### config.mk
export PLATFORM = asap7
export DESIGN_NAME = lookup_stage
export DESIGN_NICKNAME = d
export VERILOG_FILES = /design/src/rtl/lookup_stage.sv
export SDC_FILE = /design/constraint.sdc
export NUM_CORES = 1
export LEC_CHECK = 0
export BUFFER_PORTS_ARGS = -buffer_cell BUFx2_ASAP7_75t_R
export CAP_MARGIN = 20
export CORE_UTILIZATION = 55
export CORNER = WC
export DETAILED_ROUTE_END_ITERATION = 6
export GPL_TIMING_DRIVEN = 0
export PLACE_DENSITY_LB_ADDON = 0.3
export SYNTH_ARGS = -nofsm -noshare
export SYNTH_HDL_FRONTEND = slang
export SYNTH_SLANG_ARGS = --single-unit
### constraint.sdc
# times in ps, capacitances in fF
create_clock -name clk -period 1295 [get_ports clk]
set_input_delay 323.75 -clock clk [delete_from_list [all_inputs] [get_ports clk]]
set_output_delay 323.75 -clock clk [all_outputs]
set_load 1 [all_outputs]
### src/rtl/lookup_stage.sv
// lookup_stage: one level of a pipelined binary-tree lookup.
// A lookup reads its node in the first cycle and branches on key >= pivot in the
// second. A small update FSM writes new node words through a separate port.
module lookup_stage #(
   parameter int STAGE_ID = 0,
   parameter int KEY      = 32,
   parameter int RESULT   = 16,
   parameter int ADDR     = 10,
   parameter int DATA     = 72
) (
   input  logic              clk,
   input  logic              rst,
   // lookup from the upstream stage
   input  logic              in_valid,
   input  logic [KEY-1:0]    in_key,
   input  logic [ADDR-1:0]   in_addr,
   input  logic [RESULT-1:0] in_result,
   input  logic              in_result_valid,
   // lookup to the downstream stage
   output logic              out_valid,
   output logic [KEY-1:0]    out_key,
   output logic [ADDR-1:0]   out_addr,
   output logic [RESULT-1:0] out_result,
   output logic              out_result_valid,
   // node memory read port (1-cycle latency)
   output logic [ADDR-1:0]   mem_addr,
   input  logic [DATA-1:0]   mem_dout,
   // node memory write port
   output logic              mem_wr,
   output logic [ADDR-1:0]   mem_wr_addr,
   output logic [DATA-1:0]   mem_din,
   // table update handshake
   input  logic              upd_valid,
   input  logic [ADDR-1:0]   upd_addr,
   input  logic [DATA-1:0]   upd_data,
   output logic              upd_ready,
   output logic [31:0]       lookup_count
);

   // Node word layout, MSB first: pivot, result, child_base, result_flag, pad.
   localparam int PIV_LSB   = DATA - KEY;
   localparam int RES_LSB   = PIV_LSB - RESULT;
   localparam int CHILD_LSB = RES_LSB - ADDR;
   localparam int FLAG_POS  = CHILD_LSB - 1;

   generate
      if ((DATA < KEY + RESULT + ADDR + 1) || (STAGE_ID < 0)) begin : g_param_check
         $fatal(1, "lookup_stage %0d: DATA too narrow for node fields", STAGE_ID);
      end
      if (FLAG_POS > 0) begin : g_pad
         logic unused_pad_s;
         assign unused_pad_s = ^mem_dout[FLAG_POS-1:0];
      end
   endgenerate

   typedef enum logic {
      ST_IDLE  = 1'b0,
      ST_WRITE = 1'b1
   } upd_state_t;

   logic              s1_valid_r;
   logic [KEY-1:0]    s1_key_r;
   logic [RESULT-1:0] s1_result_r;
   logic              s1_result_valid_r;

   logic [KEY-1:0]    pivot_s;
   logic [RESULT-1:0] node_result_s;
   logic [ADDR-1:0]   child_base_s;
   logic              result_flag_s;
   logic              ge_s;
   logic              hit_s;

   logic              out_valid_r;
   logic [KEY-1:0]    out_key_r;
   logic [ADDR-1:0]   out_addr_r;
   logic [RESULT-1:0] out_result_r;
   logic              out_result_valid_r;
   logic [31:0]       lookup_count_r;

   upd_state_t        state_r;
   logic              mem_wr_r;
   logic [ADDR-1:0]   mem_wr_addr_r;
   logic [DATA-1:0]   mem_din_r;
   logic              upd_ready_s;

   // The read address follows the incoming lookup directly so the node
   // word arrives exactly when the stage-1 registers hold the lookup.
   assign mem_addr = in_addr;

   assign pivot_s       = mem_dout[DATA-1 -: KEY];
   assign node_result_s = mem_dout[PIV_LSB-1 -: RESULT];
   assign child_base_s  = mem_dout[RES_LSB-1 -: ADDR];
   assign result_flag_s = mem_dout[FLAG_POS];
   assign ge_s          = (s1_key_r >= pivot_s);
   assign hit_s         = ge_s & result_flag_s;

   // Stage 1: hold the lookup while its node word is being read.
   always_ff @(posedge clk) begin
      if (rst) begin
         s1_valid_r        <= 1'b0;
         s1_key_r          <= '0;
         s1_result_r       <= '0;
         s1_result_valid_r <= 1'b0;
      end else begin
         s1_valid_r        <= in_valid;
         s1_key_r          <= in_key;
         s1_result_r       <= in_result;
         s1_result_valid_r <= in_result_valid;
      end
   end

   // Stage 2: branch on the pivot and register the downstream lookup;
   // outputs hold their last values on idle cycles.
   always_ff @(posedge clk) begin
      if (rst) begin
         out_valid_r        <= 1'b0;
         out_key_r          <= '0;
         out_addr_r         <= '0;
         out_result_r       <= '0;
         out_result_valid_r <= 1'b0;
      end else if (s1_valid_r) begin
         out_valid_r        <= 1'b1;
         out_key_r          <= s1_key_r;
         // child_base*2 + ge, upper bit dropped on wrap
         out_addr_r         <= ADDR'({child_base_s, ge_s});
         out_result_r       <= hit_s ? node_result_s : s1_result_r;
         out_result_valid_r <= hit_s ? 1'b1 : s1_result_valid_r;
      end else begin
         out_valid_r        <= 1'b0;
      end
   end

   // Completed-lookup counter, saturating at all ones.
   always_ff @(posedge clk) begin
      if (rst) begin
         lookup_count_r <= 32'd0;
      end else if (out_valid_r && (lookup_count_r != 32'hFFFF_FFFF)) begin
         lookup_count_r <= lookup_count_r + 32'd1;
      end else begin
         lookup_count_r <= lookup_count_r;
      end
   end

   // Update FSM: capture one update in IDLE, drive a single write pulse in WRITE.
   always_ff @(posedge clk) begin
      if (rst) begin
         state_r       <= ST_IDLE;
         mem_wr_r      <= 1'b0;
         mem_wr_addr_r <= '0;
         mem_din_r     <= '0;
      end else begin
         case (state_r)
            ST_IDLE: begin
               if (upd_valid && upd_ready_s) begin
                  state_r       <= ST_WRITE;
                  mem_wr_r      <= 1'b1;
                  mem_wr_addr_r <= upd_addr;
                  mem_din_r     <= upd_data;
               end else begin
                  state_r  <= ST_IDLE;
                  mem_wr_r <= 1'b0;
               end
            end
            ST_WRITE: begin
               state_r  <= ST_IDLE;
               mem_wr_r <= 1'b0;
            end
            default: begin
               state_r  <= ST_IDLE;
               mem_wr_r <= 1'b0;
            end
         endcase
      end
   end

   // Reset masks the handshake and any write that was about to land, so an
   // update in flight at reset never reaches the memory.
   assign upd_ready_s = (state_r == ST_IDLE) && !rst;
   assign upd_ready   = upd_ready_s;
   assign mem_wr      = mem_wr_r && !rst;
   assign mem_wr_addr = mem_wr_addr_r;
   assign mem_din     = mem_din_r;

   assign out_valid        = out_valid_r;
   assign out_key          = out_key_r;
   assign out_addr         = out_addr_r;
   assign out_result       = out_result_r;
   assign out_result_valid = out_result_valid_r;
   assign lookup_count     = lookup_count_r;

endmodule

### asap7_excerpts/config.mk
# Some lines of asap7/config.mk
# A value set with ?= is a default, which the design's own settings replace.
export DONT_USE_CELLS          = *x1p*_ASAP7* *xp*_ASAP7*
export DONT_USE_CELLS          += SDF* ICG*
export IO_PLACER_H             ?= M4
export IO_PLACER_V             ?= M5
export MIN_ROUTING_LAYER       ?= M2
export MIN_CLK_ROUTING_LAYER   ?= M4
export MAX_ROUTING_LAYER       ?= M7
### asap7_excerpts/tech.lef
# Some lines of asap7/lef/asap7_tech_1x_201209.lef
LAYER M1
  TYPE ROUTING ;
  DIRECTION VERTICAL ;
  PITCH 0.036 ;
  WIDTH 0.018 ;
END M1
LAYER M2
  TYPE ROUTING ;
  DIRECTION HORIZONTAL ;
  WIDTH 0.018 ;
  PITCH 0.045 0.036 ;
END M2
LAYER M3
  TYPE ROUTING ;
  DIRECTION VERTICAL ;
  PITCH 0.036 ;
  WIDTH 0.018 ;
END M3
LAYER M4
  TYPE ROUTING ;
  DIRECTION HORIZONTAL ;
  PITCH 0.048 ;
  WIDTH 0.024 ;
END M4
LAYER M5
  TYPE ROUTING ;
  DIRECTION VERTICAL ;
  PITCH 0.048 ;
  WIDTH 0.024 ;
END M5
LAYER M6
  TYPE ROUTING ;
  DIRECTION HORIZONTAL ;
  PITCH 0.064 ;
  WIDTH 0.032 ;
END M6
LAYER M7
  TYPE ROUTING ;
  DIRECTION VERTICAL ;
  PITCH 0.064 ;
  WIDTH 0.032 ;
  TYPE ROUTING ;
  DIRECTION VERTICAL ;
END M7
# Some lines of asap7/lef/asap7sc7p5t_28_R_1x_220121a.lef
SITE asap7sc7p5t
  CLASS CORE ;
  SIZE 0.054 BY 0.270 ;
END asap7sc7p5t
### asap7_excerpts/setRC.tcl
# Some lines of asap7/setRC.tcl
# Resistance in kohm and capacitance in fF, per um of wire. Final timing uses extracted values instead.
set_layer_rc -layer M2 -resistance 4.62311E-02 -capacitance 1.84542E-01
set_layer_rc -layer M3 -resistance 3.63251E-02 -capacitance 1.53955E-01
set_layer_rc -layer M4 -resistance 2.03083E-02 -capacitance 1.89434E-01
set_layer_rc -layer M5 -resistance 1.93005E-02 -capacitance 1.71593E-01
set_layer_rc -layer M6 -resistance 1.18619E-02 -capacitance 1.76146E-01
set_layer_rc -layer M7 -resistance 1.25311E-02 -capacitance 1.47030E-01
set_wire_rc -signal -resistance 3.23151E-02 -capacitance 1.73323E-01
set_wire_rc -clock -resistance 5.13971E-02 -capacitance 1.44549E-01
### asap7_excerpts/cells.lib
/* Parts of the Liberty data used for synthesis and timing (excerpt, values as in the source).
   Cells: for some kinds of gate, the type with the most instances after synthesis (run 1). Some
   cells of the worst setup path after synthesis (run 1) are included. Delay tables are given for
   some arcs of that path. Where several tables fit an arc's edges, the slowest sets its delay;
   tables that set no delay on this path are left out. Further tables are examples, with their first
   few index points only. Units and nominal conditions, the same in each file, are given once. Other
   cells, attributes and tables are omitted. */
/* asap7/lib/NLDM/asap7sc7p5t_INVBUF_RVT_SS_nldm_220122.lib.gz */
library (asap7sc7p5t_INVBUF_RVT_SS_nldm_211120) {
  delay_model : table_lookup;
  capacitive_load_unit (1,ff);
  leakage_power_unit : "1pW";
  time_unit : "1ps";
  voltage_unit : "1V";
  nom_temperature : 100;
  nom_voltage : 0.63;
  operating_conditions (PVT_0P63V_100C) {
    process : 1;
    temperature : 100;
    voltage : 0.63;
  }
  lu_table_template (delay_template_7x7_x1) {
    variable_1 : input_net_transition;
    variable_2 : total_output_net_capacitance;
  }
  cell (BUFx2_ASAP7_75t_R) {
    area : 0.0729;
    leakage_power () {
      value : 1885.9;
    }
    pin (Y) {
      direction : output;
      function : "A";
      timing () {
        related_pin : "A";
        timing_sense : positive_unate;
        timing_type : combinational;
        cell_rise (delay_template_7x7_x1) {
          index_1 ("5, 10, 20, 40, 80, 160, 320");
          index_2 ("1.44, 2.88, 5.76, 11.52, 23.04, 46.08, 92.16");
          values ( \
            "24.4071, 29.7048, 39.3654, 58.0474, 95.0163, 168.819, 316.285", \
            "26.3042, 31.6256, 41.1868, 59.9505, 96.839, 170.67, 318.201", \
            "29.897, 35.1704, 44.8399, 63.53, 100.531, 174.337, 321.807", \
            "36.702, 41.9959, 51.6744, 70.2806, 107.291, 181.112, 328.579", \
            "46.8935, 52.3365, 62.1418, 80.8792, 117.768, 191.583, 339.081", \
            "60.9308, 66.7068, 76.5867, 95.437, 132.318, 205.994, 353.48", \
            "79.8397, 86.3696, 96.8407, 115.442, 152.355, 226.391, 373.977" \
          );
        }
      }
    }
    pin (A) {
      direction : input;
      capacitance : 0.5065;
    }
  }
  cell (INVx1_ASAP7_75t_R) {
    area : 0.04374;
    leakage_power () {
      value : 707.158;
    }
    pin (Y) {
      direction : output;
      function : "!A";
    }
    pin (A) {
      direction : input;
      capacitance : 0.578766;
    }
  }
}
/* asap7/lib/NLDM/asap7sc7p5t_OA_RVT_SS_nldm_211120.lib.gz */
library (asap7sc7p5t_OA_RVT_SS_nldm_211120) {
  lu_table_template (delay_template_7x7_x1) {
    variable_1 : input_net_transition;
    variable_2 : total_output_net_capacitance;
  }
  power_lut_template (power_template_7x7_x1) {
    variable_1 : input_transition_time;
    variable_2 : total_output_net_capacitance;
  }
  cell (OA211x2_ASAP7_75t_R) {
    area : 0.11664;
    pin (Y) {
      direction : output;
      function : "(A1 * B * C) + (A2 * B * C)";
      timing () {
        related_pin : "C";
        timing_sense : positive_unate;
        timing_type : combinational;
        when : "(A1 * A2 * B)";
        cell_fall (delay_template_7x7_x1) {
          index_1 ("5, 10, 20, 40, 80, 160, 320");
          index_2 ("1.44, 2.88, 5.76, 11.52, 23.04, 46.08, 92.16");
          values ( \
            "55.3076, 61.622, 71.4805, 87.7391, 116.997, 173.55, 285.534", \
            "56.8892, 63.1709, 73.0247, 89.2667, 118.586, 175.052, 287.016", \
            "60.2558, 66.5479, 76.3532, 92.6877, 122.004, 178.452, 290.452", \
            "67.6786, 73.9354, 83.786, 100.105, 129.462, 185.945, 297.911", \
            "82.7357, 88.9136, 98.7675, 115.105, 144.441, 200.895, 312.886", \
            "109.168, 115.834, 126.065, 142.508, 171.878, 228.248, 340.224", \
            "146.833, 154.321, 165.662, 183.218, 213.314, 269.73, 381.673" \
          );
        }
      }
    }
    pin (A1) {
      direction : input;
      capacitance : 0.452518;
    }
    pin (A2) {
      direction : input;
      capacitance : 0.481403;
    }
    pin (B) {
      direction : input;
      capacitance : 0.364942;
    }
    pin (C) {
      direction : input;
      capacitance : 0.375156;
    }
  }
  cell (OA21x2_ASAP7_75t_R) {
    area : 0.10206;
    leakage_power () {
      value : 2495.68;
    }
    pin (Y) {
      direction : output;
      function : "(A1 * B) + (A2 * B)";
      internal_power () {
        related_pin : "B";
        when : "(!A1 * A2)";
        rise_power (power_template_7x7_x1) {
          index_1 ("5, 10");
          index_2 ("1.44, 2.88, 5.76");
          values ( \
            "0.137654, 0.143701, 0.149335", \
            "0.135728, 0.141562, 0.147293" \
          );
        }
      }
    }
    pin (A1) {
      direction : input;
      capacitance : 0.513005;
    }
    pin (A2) {
      direction : input;
      capacitance : 0.542924;
    }
    pin (B) {
      direction : input;
      capacitance : 0.531608;
    }
  }
}
/* asap7/lib/NLDM/asap7sc7p5t_SEQ_RVT_SS_nldm_220123.lib */
library (asap7sc7p5t_SEQ_RVT_SS_nldm_220123) {
  power_lut_template (passive_power_template_7x1) {
    variable_1 : input_transition_time;
  }
  cell (DFFHQNx1_ASAP7_75t_R) {
    area : 0.2916;
    leakage_power () {
      value : 3148.24;
    }
    pin (QN) {
      direction : output;
      function : "IQN";
    }
    pin (CLK) {
      direction : input;
      capacitance : 0.446638;
      internal_power () {
        when : "(!D * !QN)";
        fall_power (passive_power_template_7x1) {
          index_1 ("5, 10, 20");
          values ( \
            "0.451302, 0.449199, 0.445102" \
          );
        }
      }
    }
    pin (D) {
      direction : input;
      capacitance : 0.524726;
    }
    ff (IQN,IQNN) {
      clocked_on : "CLK";
      next_state : "!D";
    }
  }
}
/* asap7/lib/NLDM/asap7sc7p5t_SIMPLE_RVT_SS_nldm_211120.lib.gz */
library (asap7sc7p5t_SIMPLE_RVT_SS_nldm_211120) {
  lu_table_template (delay_template_7x7_x1) {
    variable_1 : input_net_transition;
    variable_2 : total_output_net_capacitance;
  }
  cell (OR3x1_ASAP7_75t_R) {
    area : 0.08748;
    pin (Y) {
      direction : output;
      function : "(A) + (B) + (C)";
      timing () {
        related_pin : "A";
        timing_sense : positive_unate;
        timing_type : combinational;
        cell_fall (delay_template_7x7_x1) {
          index_1 ("5, 10, 20, 40, 80, 160, 320");
          index_2 ("0.72, 1.44, 2.88, 5.76, 11.52, 23.04, 46.08");
          values ( \
            "40.2782, 45.7847, 54.8203, 70.3233, 98.9317, 154.837, 266.233", \
            "41.0128, 46.5391, 55.5728, 71.062, 99.6926, 155.596, 266.997", \
            "43.2267, 48.7517, 57.772, 73.2835, 101.901, 157.831, 269.216", \
            "48.7704, 54.2611, 63.2867, 78.7947, 107.433, 163.352, 274.741", \
            "58.1873, 64.1409, 73.3708, 89.0467, 117.685, 173.83, 285.179", \
            "71.2779, 77.2032, 86.6937, 102.781, 132.016, 187.896, 299.295", \
            "89.822, 96.1613, 106.068, 122.492, 151.865, 208.502, 320.693" \
          );
        }
      }
    }
    pin (A) {
      direction : input;
      capacitance : 0.549179;
    }
    pin (B) {
      direction : input;
      capacitance : 0.510903;
    }
    pin (C) {
      direction : input;
      capacitance : 0.511424;
    }
  }
}
======== Cells and area after synthesis (run 1), for the excerpt's cell types ========
instances and area
  cell                           number  total area (sq um)
  DFFHQNx1                       225     65.610
  INVx1                          179     7.829
  BUFx2                          128     9.331
  OA21x2                         102     10.410
  OA211x2                        61      7.115
  OR3x1                          20      1.750
  types not in the excerpt (24)  406     40.299
  all cells                      1121    142.345

======== Cell delays on the worst setup path before layout (run 1) ========
No wires, ideal clock.
start of the path
  kind .................................... input to register
  input arrival ........................... 323.8 ps
arc by arc
  cell     timing arc  edge in and out  slew at the input (ps)  fanout  load capacitance (fF)  cell delay (ps)
  OA22x2   B1 to Y     fall to fall     0.0                     3       1.38                   37.9
  AND5x1   D to Y      fall to fall     19.2                    1       0.37                   36.2
  OA211x2  C to Y      fall to fall     10.9                    1       0.55                   53.3
  OR3x1    A to Y      fall to fall     19.9                    3       2.02                   52.4
  OR4x1    A to Y      fall to fall     31.6                    8       4.52                   81.1
  NAND2x1  A to Y      fall to rise     59.6                    8       3.74                   54.7
  BUFx3    A to Y      rise to rise     71.0                    10      4.86                   50.0
  OA211x2  A1 to Y     rise to rise     30.9                    1       0.51                   41.4
  BUFx2    A to Y      rise to rise     16.2                    1       0.52                   25.2
end of the path
  arrival time ............................ 755.8 ps
  data required time ...................... 1267.4 ps
  setup slack ............................. 511.6 ps

==> flow_summary.ini, run 1 <==
[clock_network]
cts_inserted_buffers = 28
cts_tree = done
cts_setup_buffers = 0
clk_root_buffer_cell = BUFx4
clock_latency_ps = 145
cts_buffer_depth = 3
cts_hold_buf = 0
cts_num_sinks = 225
clkSlewWorstSetupHoldPaths_ps = 22
htree_levels = 1
ctsResizeCount = 0

[critical_path]
path_cells = BUFx2, INVx1, AND2x2, BUFx2
cpMostUsedCell = BUFx2
critical_path.endpoint_type = primary output
worst-path-buf-inv = 3
startpoint_type = input port
required_ps = 971
max_stage_delay_ps = 48
cp.arrival_ps = 481
cp_max_fo = 8
critPathTopFamily = buffers and inverters
path_class = in -> out
cp_slowest_cell = BUFx2

[cells_and_area]
fin_util_pct = 70.83
n_fill_cell = 1320
multiInputGateArea_um2 = 59.40
stdcell_count = 1668
drive_above_1_share_pct = 56.32
num_antenna_cells = 0
regArea_um2 = 65.61
nNetsFinal = 1745
final_common_cell = BUFx2
syn_to_final_growth_pct = 27.13
final_cell_mix = 509 x BUFx2, 225 x DFFHQNx1, 179 x INVx1

[power]
p_int_uw = 297.5
pwr-share-clk_pct = 36.4
seqPwrFrac_pct = 46.0
ir_worst_vdd_uv = 1439
power.switching_uw = 90.31
power_density_mw_per_mm2 = 2156
p_comb_share_pct = 17.6
power.leakage_nw = 2322
netSwitchingFraction_pct = 23.15

[synth]
synthCells = 1121
avgSynthCellArea_um2 = 0.1270
ys_ff_latch = 225
synthesis.nets = 1338
yosysWarnings = 1
synth.cell_area_um2 = 142.3
yosys.cell_types.count = 30
ys_seq_area_share_pct = 46.09

[timing]
skew_ps = 13.13
setup_viol = 0
tns_ps = 0
period_minus_slack_ps = 804.5
max_freq_mhz = 1243
slew_violations = 0
fin_crit_sh_pct = 62.12
rsz0062_at_grt = no
relSlewSlack_pct = 69.44
hold_violations = 0
tightest_slew_ps = 97.80

[floorplan]
fp.dieH_um = 18.09
die_w_um = 18.09
io_pins = 403
core_um2 = 255.5
die_area_um2 = 327.1
start_util_pct = 55.72
fp-row-count = 59

[drt]
route.detailed.drc = 0
dr.pass1.iters = 4
totalWireLength_um = 3397
wire_per_inst_um = 2.037
ant_nets = 0
drt_iter0_markers = 182
routed-via-count = 10989
vias_per_cell = 6.588

[global_route]
grtUsageTotal_pct = 12.11
grt_pass1_wl_um = 5163
grt_pass1_vias = 10653
grt_max_degree = 14
gr-total-overflow = 0

[worst_hold_path]
worstHoldPathType = reg -> reg

[placement]
place_congestion = 0.5802
dp_hpwl_um = 2707
portBuffers = 377
dp.cells = 1616

[run_status]
status = complete, no violations

[run]
drv_cap = 0
-- Yosys cell counts --
master    count  area, um^2
AOI221x1      2      0.4082
OR3x2         1      0.1021
NOR2x1       11      0.9623
OR5x1         8      0.9331
OAI22x1       3      0.4374
AND3x1       17       1.487
AND2x2       69       6.036
AOI21x1       5      0.5832
BUFx3         2      0.1750
XOR2x2       14       2.245
OR4x1         9      0.9185
NAND2x1      70       6.124
OA211x2      61       7.115
MAJx2         6      0.7873
AND4x1        5      0.5103
OR2x2        37       3.237
INVx1       179       7.829
OA21x2      102       10.41
XNOR2x2      18       2.887
AND5x1        5      0.5832
OAI21x1      11       1.283
BUFx2       128       9.331
AND3x2        1      0.1021
OA22x2        5      0.7290
NOR3x1        2      0.3208
DFFHQNx1    225       65.61
OR3x1        20       1.750
AO21x1      102       8.923
AOI211x1      1      0.1750
XNOR2x1       2      0.3499
-- final timing paths --
kind | slack, ps | depth (start not counted) | from | endpoint
worst max-delay path | 490 | 4 | rst | upd_ready
worst min-delay path | 73 | 1 | lookup_count[31] | lookup_count[30]
worst max register to register | 657 | 9 | s1_key_r[27] | out_result[10]
worst min register to register | 73 | 1 | lookup_count[31] | lookup_count[30]
-- area by class of cell --
class | count | share of cell area (%)
buffer | 130 | 5.253
clock buffer | 51 | 4.198
clock inverter | 1 | 0.05640
inverter | 179 | 4.326
multi-input combinational | 587 | 32.82
sequential | 225 | 36.26
tap | 118 | 1.901
timing repair buffer | 377 | 15.19
-- registers in the layout, summed over array words and instances (netlist names) --
signal,count
s1_valid_r,1
out_addr,10
out_result_valid,1
mem_wr_addr,10
out_valid,1
s1_result_valid_r,1
s1_key_r,32
s1_result_r,16
out_key,32
mem_wr_r,1
out_result,16
lookup_count,32
mem_din,72
-- per-layer routing --
metal  global-route usage [%]  wire (um)  up-vias
M1                          -          -     4365
M2                      24.96       1152     5483
M3                      23.66       1500      804
M4                      5.215        415      325
M5                      5.965        327        6
M6                          0          0        6
M7                          0          1        -
-- stage by stage --
step	hold slack (ps)	instance area (um^2)	total power, mW	worst slack, ps
after floorplan	80.27	142.3	0.2284	511.6
after global placement	82.13	173.3	0.2523	416.6
after detailed placement	85.66	173.3	0.2531	418.1
after CTS	75.01	181.0	0.3913	487.3
after global routing	74.06	181.0	0.4002	482.2
final	73.29	181.0	0.3902	490.5
-- kinds of logic (layout without fill, tap and decap cells) --
logic type,Yosys count,after routing,share of synthesized area [%]
adder cells (fa/ha/maj),6,6,0.5531
buffers and inverters,309,738,12.18
AND/OR/NAND/NOR,255,255,16.20
XOR/XNOR,34,34,3.851
flip-flops,225,225,46.09
AO/OA/AOI/OAI,292,292,21.12
-- power groups by stage --
stage               logic, mW  registers, mW  clock network, mW
global route           0.0721          0.180              0.148
CTS                    0.0691          0.179              0.143
floorplan              0.0446          0.184                  0
global placement       0.0681          0.184                  0
finish                 0.0688          0.179              0.142
detailed placement     0.0687          0.184                  0
(Power assumes the default switching activity.)
==> inputs of run 2 (changes only) <==
CORE_UTILIZATION = 51   (was 55)
clock period = 760 ps   (was 1295 ps; I/O delays follow)
==> flow_summary.ini, run 2 (synthesis gave the netlist of run 1 again) <==
[floorplan]
die_w_um = 18.71
fp.dieH_um = 18.71
core_um2 = 273.9
die_area_um2 = 349.9
start_util_pct = 51.96
io_pins = 403
fp-row-count = 61

[power]
power.leakage_nw = 2309
pwr-share-clk_pct = 35.1
netSwitchingFraction_pct = 23.44
seqPwrFrac_pct = 47.0
p_int_uw = 494.9
total_power_uw = 649.4
power_density_mw_per_mm2 = 3598
power.switching_uw = 152.2
p_comb_share_pct = 17.9
ir_worst_vdd_uv = 3231

[run_status]
status = complete, no violations

[timing]
slew_violations = 0
max_freq_mhz = 1537
skew_ps = 11.73
fin_ws_ps = 109.5
rsz0062_at_grt = no
setup_viol = 0
relSlewSlack_pct = 65.99
tns_ps = 0
period_minus_slack_ps = 650.5
whs_ps = 73.82
tightest_slew_ps = 108.8
fin_crit_sh_pct = 85.60
hold_violations = 0

[drt]
route.detailed.drc = 0
vias_per_cell = 6.553
routed-wl-m3_um = 1448
wl_m2_um = 1204
dr.pass1.iters = 4
route.m4.wl_um = 396
routed-via-count = 10950
totalWireLength_um = 3407
ant_nets = 0
wire_per_inst_um = 2.039
drt_iter0_markers = 203

[global_route]
grt_pass1_vias = 10488
grt_max_degree = 14
grtUsageTotal_pct = 11.35
grt_pass1_wl_um = 5106
gr-total-overflow = 0

[placement]
dp_slack_ps = 2.159
place_congestion = 0.5801
dp_hpwl_um = 2707
portBuffers = 377
dp.cells = 1620
place_area_um2 = 173.4

[worst_hold_path]
worstHoldPathType = reg -> reg
hold_path_end = lookup_count[30]
worstHoldPathCells = 1
min-delay-start = lookup_count[31]

[critical_path]
cpMostUsedCell = OA211x2
reg2reg_slack_ps = 109
r2r-start = s1_key_r[25]
critical_path.endpoint_type = flop
startpoint_type = flop
path_cells = OA22x2, AND5x1, OA211x2, OR3x1, OR4x1, NAND2x1, BUFx3, OA211x2, BUFx2
crit-reg2reg-capture = out_result[12]
worst-path-buf-inv = 2
required_ps = 881
path_class = reg -> reg
cp_slowest_cell = DFFHQNx1
cp.arrival_ps = 771
max_stage_delay_ps = 100
reg2reg_depth = 9
cp_max_fo = 10
critPathTopFamily = simple AND/OR/NAND/NOR gates

[cells_and_area]
num_antenna_cells = 0
final_cell_area_um2 = 180.5
final_common_cell = BUFx2
largest_reg_flops = 72
drive_above_1_share_pct = 56.29
stdcell_count = 1671
syn_to_final_growth_pct = 26.80
fin_util_pct = 65.89
final_cell_mix = 515 x BUFx2, 225 x DFFHQNx1, 179 x INVx1
nNetsFinal = 1745

[clock_network]
htree_levels = 1
clkSlewWorstSetupHoldPaths_ps = 24
ctsResizeCount = 0
cts_tree = done
cts_buffer_depth = 3
cts_inserted_buffers = 28
cts_num_sinks = 225
clk_root_buffer_cell = BUFx4
clock_latency_ps = 145
cts_setup_buffers = 0
cts_hold_buf = 0

[run]
drv_cap = 0
## run 2: cell count changes in the layout (fill, tap and decap cells not counted)
| cell | change |
|---|---|
| BUFx4f | -5 |
| BUFx10 | -2 |
| INVx5 | -1 |
| INVx3 | +1 |
| BUFx2 | +6 |
## run 2: how the worst max path moves through the flow
stage	startpoint	end	depth (start not counted)
3_5_place_dp	mem_dout[65]	out_result[12]	10
2_1_floorplan	mem_dout[65]	out_result[10]	9
6_report	s1_key_r[25]	out_result[12]	9
4_1_cts	s1_key_r[25]	out_result[12]	9
3_3_place_gp	mem_dout[65]	out_result[12]	10
5_1_grt	s1_key_r[25]	out_result[12]	9
## run 2: layer usage
metal  vias to the layer above  global-route usage, %  share of wire, %
M6                           0                      0                 0
M3                         778                  21.06                43
M7                           -                      0                 0
M1                        4367                      -                 -
M5                           0                  6.364                11
M4                         310                  4.910                12
M2                        5495                  23.98                35
## run 2: power groups by stage
stage / registers (mW) / logic, mW / clock network [mW]
2_1_floorplan: 0.313 / 0.0752 / 0
5_1_grt: 0.306 / 0.122 / 0.240
3_5_place_dp: 0.314 / 0.116 / 0
3_3_place_gp: 0.313 / 0.115 / 0
6_report: 0.305 / 0.116 / 0.228
4_1_cts: 0.305 / 0.117 / 0.230
## run 2: worst reg2reg max path, stage by stage, from the launching register on
cell and delay (ps):
DFFHQNx1 100, OA22x2 57, AND5x1 38, OA211x2 55
OR3x1 63, OR4x1 96, NAND2x1 81, BUFx3 63
OA211x2 49, BUFx2 26
## run 2: cell type report
cell class	instances	area, um^2
buffer	130	9.506
clock buffer	50	7.042
clock inverter	1	0.07290
fill	1466	93.43
inverter	179	7.829
multi-input combinational	587	59.40
sequential	225	65.61
tap	122	3.558
timing repair buffer	377	27.48
==> inputs of run 3 (changes only) <==
ABC_AREA = 1   (was default)
CORE_MARGIN = 2.5   (was default)
CORE_UTILIZATION = 52   (was 51)
==> flow_summary.ini, run 3 <==
[run_status]
status = complete, no violations

[worst_hold_path]
worstHoldPathType = in -> reg
hold_path_end = s1_key_r[30]
worstHoldPathCells = 2
min-delay-start = in_key[30]

[power]
ir_worst_vdd_uv = 1676
power_density_mw_per_mm2 = 3271
power.leakage_nw = 2386

[drt]
dr.pass1.iters = 4
wl_m2_um = 1247
ant_nets = 0
route.m4.wl_um = 592
vias_per_cell = 6.367
route.detailed.drc = 0
wire_per_inst_um = 2.404
routed-wl-m3_um = 1630
totalWireLength_um = 4092
drt_iter0_markers = 169
routed-via-count = 10836

[synth]
synthCells = 1150
ys_seq_area_share_pct = 43.34
synth.top_cells.by_area = DFFHQNx1 43%, NOR3x1 8.8%, INVx1 6.4%, AO21x1 5.5%, AND2x2 5.0%
synth_largest_area_cell = DFFHQNx1
synthesis.nets = 1367
synth_flop_cell = DFFHQNx1
yosys.cell_types.count = 36
synthTopCellsByCount = 225 x DFFHQNx1, 222 x INVx1, 96 x AO21x1, 86 x AND2x2, 83 x NOR3x1
avgSynthCellArea_um2 = 0.1316
ys_ff_latch = 225
synth.cell_area_um2 = 151.4
yosysTopAreaCellShare_pct = 43.34
async_flop_share_pct = 0
yosysMostFrequentCell = DFFHQNx1
yosysWarnings = 1

[critical_path]
cp_max_fo = 10
crit-reg2reg-capture = lookup_count[2]
path_class = in -> out
reg2reg_slack_ps = 259
required_ps = 570
startpoint = rst
r2r-start = lookup_count[1]
cp.arrival_ps = 509
critical_path.endpoint_type = primary output
startpoint_type = input port
reg2reg_depth = 10

[clock_network]
cts_inserted_buffers = 28
ctsResizeCount = 0
cts_buffer_depth = 3
cts_setup_buffers = 0
cts_num_sinks = 225
htree_levels = 1
clkSlewWorstSetupHoldPaths_ps = 23
cts_hold_buf = 0
clock_latency_ps = 146
clk_root_buffer_cell = BUFx4
cts_tree = done

[cells_and_area]
multiInputGateArea_um2 = 69.36
regArea_um2 = 65.61
fin_util_pct = 66.57
num_antenna_cells = 0
drive_above_1_share_pct = 42.46
final_cell_mix = 447 x BUFx2, 225 x DFFHQNx1, 222 x INVx1
largest_reg_flops = 72
final_common_cell = BUFx2
nNetsFinal = 1775
n_fill_cell = 1494
syn_to_final_growth_pct = 25.21

[timing]
tns_ps = 0
hold_violations = 0
tightest_slew_ps = 133.5
max_freq_mhz = 1431
skew_ps = 14.50
fin_crit_sh_pct = 91.98
period_minus_slack_ps = 699.1
rsz0062_at_grt = no
relSlewSlack_pct = 58.28
slew_violations = 0
setup_viol = 0

[floorplan]
fp-row-count = 62
start_util_pct = 53.16
die_w_um = 22.06
io_pins = 403
fp.dieH_um = 22.06
die_area_um2 = 486.7
core_um2 = 284.7

[placement]
portBuffers = 378
place_congestion = 0.5607
dp_hpwl_um = 3458

[global_route]
gr-total-overflow = 0
grt_pass1_vias = 10463
grt_max_degree = 14
grtUsageTotal_pct = 9.800
grt_pass1_wl_um = 5949

[run]
drv_cap = 0
==> run 3: cell count changes in the layout (fill, tap and decap cells not counted), sizes merged, moves of 47 or more <==
cell,previous run,this run
OA21,102,5
NOR3,2,84
BUF,557,496
OA211,61,0
INV,180,239
NOR2,11,60
OAI21,11,58
==> run 3: per-stage QoR <==
| stage | instances | power [mW] | cell area (um^2) | hold WS [ps] | setup WS [ps] |
|---|---|---|---|---|---|
| 2_1_floorplan | 1150 | 0.3678 | 151.4 | 91.50 | 179.2 |
| 3_3_place_gp | 1652 | 0.4022 | 182.6 | 91.75 | 62.90 |
| 3_5_place_dp | 1652 | 0.4036 | 182.6 | 92.53 | 64.28 |
| 4_1_cts | 1702 | 0.6234 | 189.6 | 71.07 | 63.85 |
| 5_1_grt | 1702 | 0.6379 | 189.6 | 63.85 | 48.61 |
| 6_report | 1702 | 0.6200 | 189.6 | 76.09 | 60.94 |
==> run 3: worst max-delay path by stage <==
stage              to  slack (ps)  cells past startpoint
6_report       mem_wr          61                      6
5_1_grt        mem_wr          49                      6
4_1_cts        mem_wr          64                      6
3_5_place_dp   mem_wr          64                      6
3_3_place_gp   mem_wr          63                      6
2_1_floorplan  mem_wr         179                      4
==> run 3: power breakdown <==
group | leakage (nW) | internal [mW] | switching, mW
Clock | 125 | 0.130 | 0.0965
Combinational | 1650 | 0.0471 | 0.0427
Sequential | 609 | 0.292 | 0.00921
Total | 2390 | 0.469 | 0.148
==> run 3: kinds of logic (layout without fill, tap and decap cells) <==
kind of cell / Yosys count / count (layout) / share of synthesized area, %
flip-flops: 225 / 225 / 43.34
buffers and inverters: 307 / 735 / 10.84
XOR/XNOR: 38 / 38 / 4.026
AO/OA/AOI/OAI: 248 / 248 / 17.68
adder cells (fa/ha/maj): 7 / 7 / 0.6068
AND/OR/NAND/NOR: 325 / 325 / 23.50
==> run 3: area by class of cell <==
cell class / count / area share [%]
multi-input combinational: 618 / 36.59
sequential: 225 / 34.61
timing repair buffer: 378 / 14.54
inverter: 237 / 5.607
clock buffer: 48 / 3.615
buffer: 70 / 3.054
tap: 124 / 1.908
clock inverter: 2 / 0.07692
==> run 3: metal layers <==
layer  GRT usage, %  part of all wire [%]  up-vias
M7                0                     0        -
M6                0                     0        8
M5            8.115                    15       10
M4            6.000                    14      310
M3            17.23                    40      716
M2            17.68                    30     5387
M1                -                     -     4405
==> run 3: worst max-delay path: stages <==
cell and delay, ps:
BUFx2 25, BUFx2 57, BUFx2 84, BUFx2 81
NOR2x1 27, BUFx2 37
